### src/rtl/raster_scheduler_pkg.sv
// rtl/raster_scheduler_pkg.sv - shared graphics types and scheduler state encoding
package raster_scheduler_pkg;

  typedef struct packed {
    logic [7:0]  id;
    logic [11:0] v0_x;
    logic [11:0] v0_y;
    logic [11:0] v1_x;
    logic [11:0] v1_y;
    logic [11:0] v2_x;
    logic [11:0] v2_y;
  } object_t;

  typedef struct packed {
    logic [11:0] x;
    logic [11:0] y;
    logic [15:0] z;
    logic [23:0] color;
  } pixel_info_t;

  typedef enum logic [1:0] {IDLE, DISPATCH, WAIT, DRAIN} raster_sched_state_t;

  function automatic int lane_idx_w(input int n);
    return (n > 1) ? $clog2(n) : 1;
  endfunction

endpackage

### src/rtl/raster_scheduler_if.sv
// rtl/raster_scheduler_if.sv - object, lane and pixel stream signals of the raster scheduler
// Optional statistics outputs exist when RASTER_SCHED_STATS_EN is defined.
interface raster_scheduler_if #(parameter int NUM_LANES = 4) ();
  raster_scheduler_pkg::object_t                      obj_in;
  logic                                               obj_valid;
  logic                                               obj_ready;
  raster_scheduler_pkg::object_t                      rast_task;
  logic                                               rast_next_task;
  logic [NUM_LANES-1:0]                               rast_task_complete;
  raster_scheduler_pkg::pixel_info_t [NUM_LANES-1:0]  rast_pixel;
  logic [NUM_LANES-1:0]                               rast_write;
  raster_scheduler_pkg::pixel_info_t                  pix_out;
  logic                                               pix_valid;
  logic                                               pix_ready;
  logic                                               busy;
  logic                                               overflow_err;
`ifdef RASTER_SCHED_STATS_EN
  logic [31:0]                                        obj_count;
  logic [31:0]                                        pix_count;
  logic [15:0]                                        drop_count;

  modport master (
    input  obj_in, obj_valid, rast_task_complete, rast_pixel, rast_write, pix_ready,
    output obj_ready, rast_task, rast_next_task, pix_out, pix_valid, busy, overflow_err,
    output obj_count, pix_count, drop_count
  );
  modport slave (
    output obj_in, obj_valid, rast_task_complete, rast_pixel, rast_write, pix_ready,
    input  obj_ready, rast_task, rast_next_task, pix_out, pix_valid, busy, overflow_err,
    input  obj_count, pix_count, drop_count
  );
`else
  modport master (
    input  obj_in, obj_valid, rast_task_complete, rast_pixel, rast_write, pix_ready,
    output obj_ready, rast_task, rast_next_task, pix_out, pix_valid, busy, overflow_err
  );
  modport slave (
    output obj_in, obj_valid, rast_task_complete, rast_pixel, rast_write, pix_ready,
    input  obj_ready, rast_task, rast_next_task, pix_out, pix_valid, busy, overflow_err
  );
`endif
endinterface

### src/rtl/raster_scheduler_pixel_fifo.sv
// rtl/raster_scheduler_pixel_fifo.sv - per-lane pixel FIFO; pushes into a full FIFO are dropped
module pixel_fifo
  import raster_scheduler_pkg::*;
#(
  parameter int DEPTH = 4
) (
  input  logic        clock,
  input  logic        reset,
  input  logic        push,
  input  pixel_info_t data,
  input  logic        pop,
  output pixel_info_t head,
  output logic        empty,
  output logic        full,
  output logic        drop
);
  localparam int AW = $clog2(DEPTH);

  logic [AW:0] wr_ptr_q, wr_ptr_d;
  logic [AW:0] rd_ptr_q, rd_ptr_d;
  pixel_info_t mem_q [DEPTH];
  logic        do_push;
  logic        do_pop;

  assign empty = (wr_ptr_q == rd_ptr_q);
  assign full  = (wr_ptr_q[AW] != rd_ptr_q[AW]) && (wr_ptr_q[AW-1:0] == rd_ptr_q[AW-1:0]);
  // A simultaneous pop frees the slot, so a push on a full FIFO is kept.
  assign do_pop  = pop & ~empty;
  assign do_push = push & (~full | do_pop);
  assign drop    = push & full & ~do_pop;
  assign head    = mem_q[rd_ptr_q[AW-1:0]];

  always_comb begin
    wr_ptr_d = wr_ptr_q + {{AW{1'b0}}, do_push};
    rd_ptr_d = rd_ptr_q + {{AW{1'b0}}, do_pop};
  end

  always_ff @(posedge clock or posedge reset) begin
    if (reset) begin
      wr_ptr_q <= '0;
      rd_ptr_q <= '0;
    end else begin
      wr_ptr_q <= wr_ptr_d;
      rd_ptr_q <= rd_ptr_d;
    end
  end

  always_ff @(posedge clock) begin
    if (do_push) mem_q[wr_ptr_q[AW-1:0]] <= data;
  end
endmodule

### src/rtl/raster_scheduler.sv
// rtl/raster_scheduler.sv - broadcasts objects to rasterizer lanes and funnels lane pixels into one stream
// Defining RASTER_SCHED_STATS_EN adds object, pixel and drop counters.
module raster_scheduler
  import raster_scheduler_pkg::*;
#(
  parameter int NUM_LANES  = 4,
  parameter int FIFO_DEPTH = 4
) (
  input logic                clock,
  input logic                reset,
  raster_scheduler_if.master bus
);
  localparam int LW = lane_idx_w(NUM_LANES);

  raster_sched_state_t  state_q, state_d;
  object_t              rast_task_q, rast_task_d;
  logic                 obj_ready_q, obj_ready_d;
  logic                 next_task_q, next_task_d;
  logic [NUM_LANES-1:0] done_q, done_d;
  pixel_info_t          pix_out_q, pix_out_d;
  logic                 pix_valid_q, pix_valid_d;
  logic [LW-1:0]        rr_ptr_q, rr_ptr_d;
  logic                 overflow_q, overflow_d;

  pixel_info_t          fifo_head [NUM_LANES];
  logic [NUM_LANES-1:0] fifo_empty, fifo_full, fifo_drop, fifo_pop;
  logic                 unused_fifo_full;
  logic                 grant_valid, load;
  logic [LW-1:0]        grant_idx;
  int                   idx;

  for (genvar i = 0; i < NUM_LANES; i++) begin : g_lane
    pixel_fifo #(.DEPTH(FIFO_DEPTH)) u_fifo (
      .clock (clock),
      .reset (reset),
      .push  (bus.rast_write[i]),
      .data  (bus.rast_pixel[i]),
      .pop   (fifo_pop[i]),
      .head  (fifo_head[i]),
      .empty (fifo_empty[i]),
      .full  (fifo_full[i]),
      .drop  (fifo_drop[i])
    );
  end
  assign unused_fifo_full = ^fifo_full;

  // Walk from the farthest lane back to the pointer so the nearest non-empty lane wins.
  always_comb begin
    grant_valid = 1'b0;
    grant_idx   = '0;
    idx         = 0;
    for (int off = NUM_LANES - 1; off >= 0; off--) begin
      idx = int'(rr_ptr_q) + off;
      if (idx >= NUM_LANES) idx = idx - NUM_LANES;
      if (!fifo_empty[idx]) begin
        grant_valid = 1'b1;
        grant_idx   = idx[LW-1:0];
      end
    end
  end

  always_comb begin
    load        = grant_valid & (~pix_valid_q | bus.pix_ready);
    fifo_pop    = '0;
    pix_out_d   = pix_out_q;
    pix_valid_d = pix_valid_q & ~bus.pix_ready;
    rr_ptr_d    = rr_ptr_q;
    if (load) begin
      fifo_pop[grant_idx] = 1'b1;
      pix_out_d   = fifo_head[grant_idx];
      pix_valid_d = 1'b1;
      rr_ptr_d    = (int'(grant_idx) == NUM_LANES - 1) ? '0 : grant_idx + 1'b1;
    end
    overflow_d = overflow_q | (|fifo_drop);
  end

  always_comb begin
    state_d     = state_q;
    rast_task_d = rast_task_q;
    next_task_d = 1'b0;
    done_d      = done_q;
    case (state_q)
      IDLE: if (bus.obj_valid && obj_ready_q) begin
        rast_task_d = bus.obj_in;
        next_task_d = 1'b1;
        done_d      = '0;
        state_d     = DISPATCH;
      end
      DISPATCH: begin
        done_d  = '0;
        state_d = WAIT;
      end
      WAIT: begin
        done_d = done_q | bus.rast_task_complete;
        if (&done_d) state_d = DRAIN;
      end
      DRAIN: if ((&fifo_empty) && !pix_valid_q) state_d = IDLE;
      default: state_d = IDLE;
    endcase
    obj_ready_d = (state_d == IDLE);
  end

`ifdef RASTER_SCHED_STATS_EN
  logic [31:0] obj_count_q, obj_count_d;
  logic [31:0] pix_count_q, pix_count_d;
  logic [15:0] drop_count_q, drop_count_d;
  logic [16:0] drop_total;

  always_comb begin
    obj_count_d  = obj_count_q + {31'd0, next_task_d};
    pix_count_d  = pix_count_q + {31'd0, pix_valid_q & bus.pix_ready};
    drop_total   = {1'b0, drop_count_q} + 17'($countones(fifo_drop));
    drop_count_d = drop_total[16] ? 16'hFFFF : drop_total[15:0];
  end

  assign bus.obj_count  = obj_count_q;
  assign bus.pix_count  = pix_count_q;
  assign bus.drop_count = drop_count_q;
`endif

  always_ff @(posedge clock or posedge reset) begin
    if (reset) begin
      state_q      <= IDLE;
      rast_task_q  <= '0;
      obj_ready_q  <= 1'b0;
      next_task_q  <= 1'b0;
      done_q       <= '0;
      pix_out_q    <= '0;
      pix_valid_q  <= 1'b0;
      rr_ptr_q     <= '0;
      overflow_q   <= 1'b0;
`ifdef RASTER_SCHED_STATS_EN
      obj_count_q  <= '0;
      pix_count_q  <= '0;
      drop_count_q <= '0;
`endif
    end else begin
      state_q      <= state_d;
      rast_task_q  <= rast_task_d;
      obj_ready_q  <= obj_ready_d;
      next_task_q  <= next_task_d;
      done_q       <= done_d;
      pix_out_q    <= pix_out_d;
      pix_valid_q  <= pix_valid_d;
      rr_ptr_q     <= rr_ptr_d;
      overflow_q   <= overflow_d;
`ifdef RASTER_SCHED_STATS_EN
      obj_count_q  <= obj_count_d;
      pix_count_q  <= pix_count_d;
      drop_count_q <= drop_count_d;
`endif
    end
  end

  assign bus.obj_ready      = obj_ready_q;
  assign bus.rast_task      = rast_task_q;
  assign bus.rast_next_task = next_task_q;
  assign bus.pix_out        = pix_out_q;
  assign bus.pix_valid      = pix_valid_q;
  assign bus.overflow_err   = overflow_q;
  assign bus.busy           = (state_q != IDLE) | ~(&fifo_empty) | pix_valid_q;
endmodule

### src/flat_wrapper.sv
// flat-port wrapper written by rule: the top's interface ports become plain ports
module raster_scheduler_flat import raster_scheduler_pkg::*;
#(
  parameter int NUM_LANES  = 4,
  parameter int FIFO_DEPTH = 4
)
  (clock, reset, bus_obj_in, bus_obj_valid, bus_rast_task_complete, bus_rast_pixel, bus_rast_write, bus_pix_ready, bus_obj_ready, bus_rast_task, bus_rast_next_task, bus_pix_out, bus_pix_valid, bus_busy, bus_overflow_err);
  raster_scheduler_if #(.NUM_LANES(NUM_LANES)) bus_i ();
  input logic clock;
  input logic reset;
  input wire logic [$bits(bus_i.obj_in)-1:0] bus_obj_in;
  input wire logic [$bits(bus_i.obj_valid)-1:0] bus_obj_valid;
  input wire logic [$bits(bus_i.rast_task_complete)-1:0] bus_rast_task_complete;
  input wire logic [$bits(bus_i.rast_pixel)-1:0] bus_rast_pixel;
  input wire logic [$bits(bus_i.rast_write)-1:0] bus_rast_write;
  input wire logic [$bits(bus_i.pix_ready)-1:0] bus_pix_ready;
  output wire logic [$bits(bus_i.obj_ready)-1:0] bus_obj_ready;
  output wire logic [$bits(bus_i.rast_task)-1:0] bus_rast_task;
  output wire logic [$bits(bus_i.rast_next_task)-1:0] bus_rast_next_task;
  output wire logic [$bits(bus_i.pix_out)-1:0] bus_pix_out;
  output wire logic [$bits(bus_i.pix_valid)-1:0] bus_pix_valid;
  output wire logic [$bits(bus_i.busy)-1:0] bus_busy;
  output wire logic [$bits(bus_i.overflow_err)-1:0] bus_overflow_err;
  assign bus_i.obj_in = bus_obj_in;
  assign bus_i.obj_valid = bus_obj_valid;
  assign bus_i.rast_task_complete = bus_rast_task_complete;
  assign bus_i.rast_pixel = bus_rast_pixel;
  assign bus_i.rast_write = bus_rast_write;
  assign bus_i.pix_ready = bus_pix_ready;
  assign bus_obj_ready = bus_i.obj_ready;
  assign bus_rast_task = bus_i.rast_task;
  assign bus_rast_next_task = bus_i.rast_next_task;
  assign bus_pix_out = bus_i.pix_out;
  assign bus_pix_valid = bus_i.pix_valid;
  assign bus_busy = bus_i.busy;
  assign bus_overflow_err = bus_i.overflow_err;
  raster_scheduler #(.NUM_LANES(NUM_LANES), .FIFO_DEPTH(FIFO_DEPTH)) u_core (.clock(clock), .reset(reset), .bus(bus_i));
endmodule
### config.mk
export PLATFORM = asap7
export DESIGN_NAME = raster_scheduler_flat
export DESIGN_NICKNAME = d
export VERILOG_FILES = /design/src/rtl/raster_scheduler_pkg.sv /design/src/rtl/raster_scheduler_if.sv /design/src/rtl/raster_scheduler_pixel_fifo.sv /design/src/rtl/raster_scheduler.sv /design/src/flat_wrapper.sv
export SDC_FILE = /design/constraint.sdc
export NUM_CORES = 1
export LEC_CHECK = 0
export ABC_AREA = 1
export BUFFER_PORTS_ARGS = -buffer_cell BUFx3_ASAP7_75t_R
export CORE_MARGIN = 1
export CORE_UTILIZATION = 60
export CORNER = BC
export CTS_CLUSTER_DIAMETER = 25
export DETAILED_ROUTE_END_ITERATION = 6
export PLACE_DENSITY_LB_ADDON = 0.12
export SLEW_MARGIN = 20
export SYNTH_ARGS = -nofsm -noshare
export SYNTH_HDL_FRONTEND = slang
export SYNTH_SLANG_ARGS = --single-unit
### constraint.sdc
# times in ps, capacitances in fF
create_clock -name clock -period 585 [get_ports clock]
set_clock_uncertainty 15 [all_clocks]
set_input_delay 29.25 -clock clock [delete_from_list [all_inputs] [get_ports clock]]
set_output_delay 29.25 -clock clock [all_outputs]
set_load 3 [all_outputs]
# Word level (Yosys, flattened, before mapping)

Memory sizes are Yosys's and may differ from the RTL's.
Cells that the tools add are included.
Widths: inputs -> output; s select.

RAM bits: 1,024
Word-level logic and storage cells: 182
Flip-flop bits (word level): 180
Input port bits: 348
Memories kept: 4
Output and inout port bits: 149

Memory list:

| name                          | words | width | read ports | clocked after memory_dff | write ports | RTL line                          | text |
|---|---|---|---|---|---|---|---|
| u_core.g_lane[0].u_fifo.mem_q | 4     | 64    | 1          | 0                        | 1           | raster_scheduler_pixel_fifo.sv:21 | `pixel_info_t mem_q [DEPTH];` |
| u_core.g_lane[1].u_fifo.mem_q | 4     | 64    | 1          | 0                        | 1           | raster_scheduler_pixel_fifo.sv:21 |  |
| u_core.g_lane[2].u_fifo.mem_q | 4     | 64    | 1          | 0                        | 1           | raster_scheduler_pixel_fifo.sv:21 |  |
| u_core.g_lane[3].u_fifo.mem_q | 4     | 64    | 1          | 0                        | 1           | raster_scheduler_pixel_fifo.sv:21 |  |

Bitwise gates (word level): 43
Mux-type cells: 48
Equality and inequality tests: 17
Reduce and logical (&&, ||, !) cells: 17
Magnitude comparators: 11
Add/sub/neg operators: 16

Operators with widths:

| kind                  | count |
|---|---|
| $bmux 64 s2           | 1 |
| $lt 32x4->1 const B   | 4 |
| $mux 32               | 4 |
| $mux 64               | 2 |
| $ge 32x4->1 const B   | 3 |
| $sub 32x4->32 const B | 3 |
| $add 3x1->3           | 8 |
| $mux 1                | 24 |
| $and 1x1->1           | 18 |
| $mux 2                | 8 |
| $not 1->1             | 15 |
| $eq 3x3->1            | 4 |
| $pmux 4 s3            | 1 |
| $bmux 1 s2            | 4 |
| $eq 2x2->1            | 4 |
| $mux 4                | 2 |
| $or 1x1->1            | 8 |
| $pmux 2 s4            | 1 |
| $reduce_and 4->1      | 2 |
| $logic_and 1x1->1     | 7 |
| $add 2x2->3 const B   | 2 |
| $eq 2x1->1 const B    | 2 |
| $eq 2x2->1 const B    | 2 |
| $logic_not 2->1       | 2 |
| 17 further kinds      | 21 |

# Longest topological paths before layout

Depth after elaboration: 20
Gate-level depth with buffers: 17
Mapped depth without buffers: 14

# By module

From an unflattened synthesis, not the netlist that was laid out.

Cell total of the unflattened synthesis: 7,896
Area total of the unflattened synthesis: 1,026.417 µm²

Modules (own cells, without submodules):

| module                                    | times used | cells an instance | area an instance (µm²) |
|---|---|---|---|
| pixel_fifo at u_core.g_lane[0].u_fifo ... | 3          | 1,656             | 215.959 |
| pixel_fifo at u_core.g_lane[3].u_fifo     | 1          | 1,656             | 215.726 |
| raster_scheduler                          | 1          | 1,272             | 162.815 |

# Worst setup path before layout

No wires, ideal clock.

Kind: register -> register
From: register u_core.g_lane[2].u_fifo.wr_ptr_q[1]
To: memory u_core.g_lane[0].u_fifo.mem_q[0][53] (netlist bit)
Data arrival time: 322.6 ps
Required time: 555.2 ps
Stages on the path, launching flop included: 17
Setup time: 14.8 ps
Path buffers: 3
Slack: 232.6 ps
Cells stage by stage: DFFASRHQNx1 -> BUFx2 -> XNOR2x2 -> NAND2x1 -> OAI21x1 -> NAND2x1 -> NOR2x1 -> INVx1 -> OAI21x1 -> NAND2x1 -> AOI21x1 -> AOI21x1 -> NOR2x1 -> BUFx3 -> BUFx2 -> AO21x1 -> OAI21x1

Cells in the longest elaborated chain, start to end: 18
Elaborated cells on any way between the ends: 33
Those cells by class: order compare (2); eq/ne (1); mux (25); bitwise (4); reduce/logical (1)

Ends and longest elaborated chain:

| item                                                           | RTL line                          | text |
|---|---|---|
| from (decl)                                                    | raster_scheduler_pixel_fifo.sv:19 | `logic [AW:0] wr_ptr_q, wr_ptr_d;` |
| from (signal assigned)                                         | raster_scheduler_pixel_fifo.sv:43 | `wr_ptr_q <= wr_ptr_d;` |
| $eq 3x3->1 *                                                   | raster_scheduler_pixel_fifo.sv:25 | `assign empty = (wr_ptr_q == rd_ptr_q);` |
| $bmux 1 s2                                                     | raster_scheduler.sv:55            | `if (!fifo_empty[idx]) begin` |
| $mux 1 (not written as such) (2 in series)                     | raster_scheduler.sv:55            |  |
| $mux 2 (4 in series)                                           | raster_scheduler.sv:55            |  |
| $lt 2x3->1 (not written as such) or $ge 2x1->1 (tied branches) | raster_scheduler.sv:69            | `fifo_pop[grant_idx] = 1'b1;` |
| $logic_and 1x1->1 (not written as such)                        | raster_scheduler.sv:69            |  |
| $mux 1 (not written as such)                                   | raster_scheduler.sv:69            |  |
| $demux 1 s2                                                    | raster_scheduler.sv:69            |  |
| $mux 4 *                                                       | raster_scheduler.sv:68            | `if (load) begin` |
| $and 1x1->1 *                                                  | raster_scheduler_pixel_fifo.sv:28 | `assign do_pop = pop & ~empty;` |
| $or 1x1->1 *                                                   | raster_scheduler_pixel_fifo.sv:29 | `assign do_push = push & (~full \| do_pop);` |
| $and 1x1->1 *                                                  | raster_scheduler_pixel_fifo.sv:29 |  |
| $mux 1 *                                                       | raster_scheduler_pixel_fifo.sv:49 | `if (do_push) mem_q[wr_ptr_q[AW-1:0]] <= data;` |
| $mux 1 (not written as such) *                                 | raster_scheduler_pixel_fifo.sv:49 |  |
| to (decl)                                                      | raster_scheduler_pixel_fifo.sv:21 |  |

Mark *: on every way between the ends. The rest lies on a longest branch, timed or not. The select of a mux whose other input is x is not followed.

# Worst setup path in the final report

From: register u_core.rr_ptr_q[0]
To: memory u_core.g_lane[0].u_fifo.mem_q[3][63] (netlist bit)

Cells in the longest elaborated chain, start to end: 20
Elaborated cells on any way between the ends: 47
Those cells by class: add/sub (7); order compare (6); mux (29); bitwise (4); reduce/logical (1)

Ends and longest elaborated chain:

| item                                                           | RTL line                          | text |
|---|---|---|
| from (decl)                                                    | raster_scheduler.sv:22            | `logic [LW-1:0] rr_ptr_q, rr_ptr_d;` |
| from (signal assigned)                                         | raster_scheduler.sv:145           | `rr_ptr_q <= rr_ptr_d;` |
| $add 2x2->3                                                    | raster_scheduler.sv:53            | `idx = int'(rr_ptr_q) + off;` |
| $sub 32x4->32 or $ge 32x4->1 (tied branches)                   | raster_scheduler.sv:54            | `if (idx >= NUM_LANES) idx = idx - NUM_LANES;` |
| $mux 32                                                        | raster_scheduler.sv:54            |  |
| $bmux 1 s2                                                     | raster_scheduler.sv:55            |  |
| $mux 1 (not written as such) (2 in series)                     | raster_scheduler.sv:55            |  |
| $mux 2 (4 in series)                                           | raster_scheduler.sv:55            |  |
| $lt 2x3->1 (not written as such) or $ge 2x1->1 (tied branches) | raster_scheduler.sv:69            |  |
| $logic_and 1x1->1 (not written as such)                        | raster_scheduler.sv:69            |  |
| $mux 1 (not written as such)                                   | raster_scheduler.sv:69            |  |
| $demux 1 s2                                                    | raster_scheduler.sv:69            |  |
| $mux 4 *                                                       | raster_scheduler.sv:68            |  |
| $and 1x1->1 *                                                  | raster_scheduler_pixel_fifo.sv:28 |  |
| $or 1x1->1 *                                                   | raster_scheduler_pixel_fifo.sv:29 |  |
| $and 1x1->1 *                                                  | raster_scheduler_pixel_fifo.sv:29 |  |
| $mux 1 *                                                       | raster_scheduler_pixel_fifo.sv:49 |  |
| $mux 1 (not written as such) *                                 | raster_scheduler_pixel_fifo.sv:49 |  |

Marks and branches as above.

==> out/metrics.cfg <==
[outcome]
outcome = completed

[synthesis]
synth_fa_ha_area_frac = 0
avgSynthCellArea_um2 = 0.126
synth_cells = 7625
synth_seq_cells = 1204
yosys.area_share.simple = 0.216
synth_xor_area_frac = 0.00736
synth_comb_area_leader = compound AO/OA/AOI/OAI gates
yosys-top-cells-area = DFFHQNx1, OAI21x1, NAND3x1
syn_area_um2 = 963
synth_warnings = 1
synth_top_cell_by_area = DFFHQNx1
ys_seq_area_frac = 0.381
synth_top_area_frac = 0.310
ys_types = 30
synth-compound-area-share = 0.292

[worst_setup_path]
regToRegSetupSlack_ps = 39
critPathLaunchType = flop
cp_data_required_time_ps = 642
critPathCaptureType = flop
cp_slowest_stage_delay_ps = 52
cp_slowest_cell = INVx1
r2r-start = u_core.rr_ptr_q[0]
cp-startpoint = u_core.rr_ptr_q[0]
worstSetupPathType = flop to flop
path_delay_family = buffers and inverters
cp-endpoint = u_core.g_lane[0].u_fifo.mem_q[3][63]
reg2reg_depth = 15
path_cells = BUFx3 > INVx1 > OAI21x1 > NAND2x1 > NOR2x1 > AO21x2 > BUFx6f > OAI21x1 > NAND2x1 > NOR2x2 > BUFx6f > NAND2x1 > BUFx2 > OAI21x1 > BUFx2
worstReg2RegEnd = u_core.g_lane[0].u_fifo.mem_q[3][63]
critical_path_depth = 15
worst-path-buf-inv = 6
crit_arrival_ps = 603
critPathMaxFanout = 73

[clocking]
clock-root-buffer = BUFx8
holdBufCountCts = 1665
cts_buffers = 66
cts_setup_buffers = 0
post_cts_resized = 0
clk_latency_ps = 85
clock-sinks = 1204
h-tree-depth = 3
cts_tree = done
clockBufferDepth = 3
clkTransAtPathRegs_ps = 17

[layout]
synthToLayoutAreaGrowth_pct = 22.7
fill_cells = 7715
fin_cells = 10434
diodes = 0
drive_above_1_share = 0.333
final_cell_mix = BUFx2, INVx1, OAI21x1
final_common_cell = BUFx2
seq_area_um2 = 367
multi_input_area_um2 = 498
nets = 10363

[sta]
finalSetupViolCount = 0
whs_ps = 1.77
slew_headroom = 0.159
fin_crit_ps = 546
worstMarginPinSlew_ps = 269
fmax_ghz = 1.83
min_period_over_period = 0.933
grt_setup_unrepaired = no
tns_ps = 0
final-hold-violation-count = 0
slew_viol_final = 0

[die]
io_pins = 497
core_um2 = 1600
start_util = 0.602
dieHeight_um = 42.1
die_area_um2 = 1770
rows = 148
fp.dieW_um = 42.1

[power]
p_total_mw = 22.1
power_leakage_nw = 680
power.density_nw_per_um2 = 18700
vdd.ir_drop.worst_uv = 15400

[worst_hold_path]
hold_class = input port to flop

[drt]
drtIter0Drc = 1514
vias = 79108
viasPerCell = 7.58
drt-wirelength-per-cell_um = 2.68
dr.pass1.iters = 6
detail-route-antenna-nets = 0
drc = 0
routed_wl_um = 27900

[global_routing]
grt_overflow = 0
track_usage = 0.177
grt_pass1_wl_um = 39500
grt_max_degree = 130
grt_pass1_vias = 69171

[placement]
gp_congestion = 0.630
dp.cells = 8195
dp_hpwl_um = 16600
io_buffers = 496

[flow_run]
maxCapViolations = 0

[cell families after synthesis]
group           after synthesis
compound gates             2699
buf+inv                    1848
simple gates               1829
flops                      1204
xor+xnor                     44
other cells                   1
[worst reg2reg max path: stages, from the launching register on]
cell and delay [ps]:
DFFASRHQNx1 39, BUFx3 27, INVx1 54, OAI21x1 26, NAND2x1 20, NOR2x1 20
AO21x2 25, BUFx6f 40, OAI21x1 78, NAND2x1 17, NOR2x2 42, BUFx6f 39
NAND2x1 49, BUFx2 19, OAI21x1 6, BUFx2 18
[how the worst min path moves through the flow]
stage                                          from                                    to  cells past startpoint
3_3_place_gp   u_core.g_lane[0].u_fifo.mem_q[3][10]  u_core.g_lane[0].u_fifo.mem_q[3][10]                      1
5_1_grt                              bus_obj_in[17]              u_core.bus.rast_task[17]                      7
6_report                             bus_obj_in[17]              u_core.bus.rast_task[17]                      7
3_5_place_dp   u_core.g_lane[0].u_fifo.mem_q[3][47]  u_core.g_lane[0].u_fifo.mem_q[3][47]                      1
2_1_floorplan                     bus_rast_write[2]               u_core.bus.overflow_err                      2
4_1_cts                               bus_obj_in[6]               u_core.bus.rast_task[6]                      3
[area by class of cell]
type                       count  area share
clock buffer                 104      0.0222
tap                          371     0.00916
clock inverter                12     0.00104
multi-input combinational   4572       0.422
timing repair buffer        2775       0.184
inverter                    1216      0.0453
sequential                  1204       0.310
tie                          180     0.00666
[flip-flops by register name, indices dropped and copies added (netlist names)]
register                       count
u_core.g_lane.u_fifo.rd_ptr_q     12
u_core.done_q                      4
u_core.bus.rast_task              80
u_core.bus.overflow_err            1
u_core.bus.obj_ready               1
u_core.rr_ptr_q                    2
u_core.g_lane.u_fifo.wr_ptr_q     12
u_core.g_lane.u_fifo.mem_q      1024
u_core.state_q                     2
u_core.bus.pix_out                64
u_core.bus.rast_next_task          1
u_core.bus.pix_valid               1
[routing by layer]
layer  part of all wire  global-route usage  routed length [um]  up-vias
M7                    0                   0                   0        -
M6               0.0022             0.00424                  61        0
M5                0.032              0.0360                 880       20
M4                 0.14              0.0543                4040      584
M3                 0.51               0.380               14300     6327
M2                 0.31               0.389                8590    42915
M1                    -                   -                   -    29262
[where the power goes]
part / switching, mW / internal, mW / leakage, nW
Combinational: 8.17 / 5.12 / 473
Sequential: 0.711 / 5.68 / 180
Clock: 1.15 / 1.25 / 26.4
Total: 10.0 / 12.1 / 680
[per-stage QoR]
step	setup slack [ps]	instance area, um2	util
floorplan	201	971	-
finish	39.1	1180	0.739
detailed placement	109	998	0.624
global route	27.8	1180	0.739
CTS	86.3	1150	0.717
global placement	115	998	0.624
[synth_stat cells]
| master | instances |
|---|---|
| BUFx5 | 1 |
| BUFx3 | 63 |
| NOR2x1 | 39 |
| OR2x2 | 1 |
| NAND2x2 | 2 |
| AND3x1 | 147 |
| INVx2 | 1 |
| NOR3x2 | 2 |
| AOI21x1 | 22 |
| AO21x1 | 1075 |
| AND2x2 | 40 |
| XOR2x2 | 28 |
| OA21x2 | 339 |
| BUFx4 | 1 |
| NAND2x1 | 943 |
| BUFx2 | 567 |
| XNOR2x2 | 14 |
| INVx1 | 1215 |
| XNOR2x1 | 2 |
| NAND3x1 | 648 |
| AO22x1 | 33 |
| AOI22x1 | 65 |
| OR3x1 | 2 |
| DFFHQNx1 | 1024 |
| OA211x2 | 1 |
| OAI21x1 | 1163 |
| TIEHIx1 | 1 |
| AOI221x1 | 1 |
| NOR3x1 | 5 |
| DFFASRHQNx1 | 180 |
No activity file was read; power rests on OpenSTA's default activity.
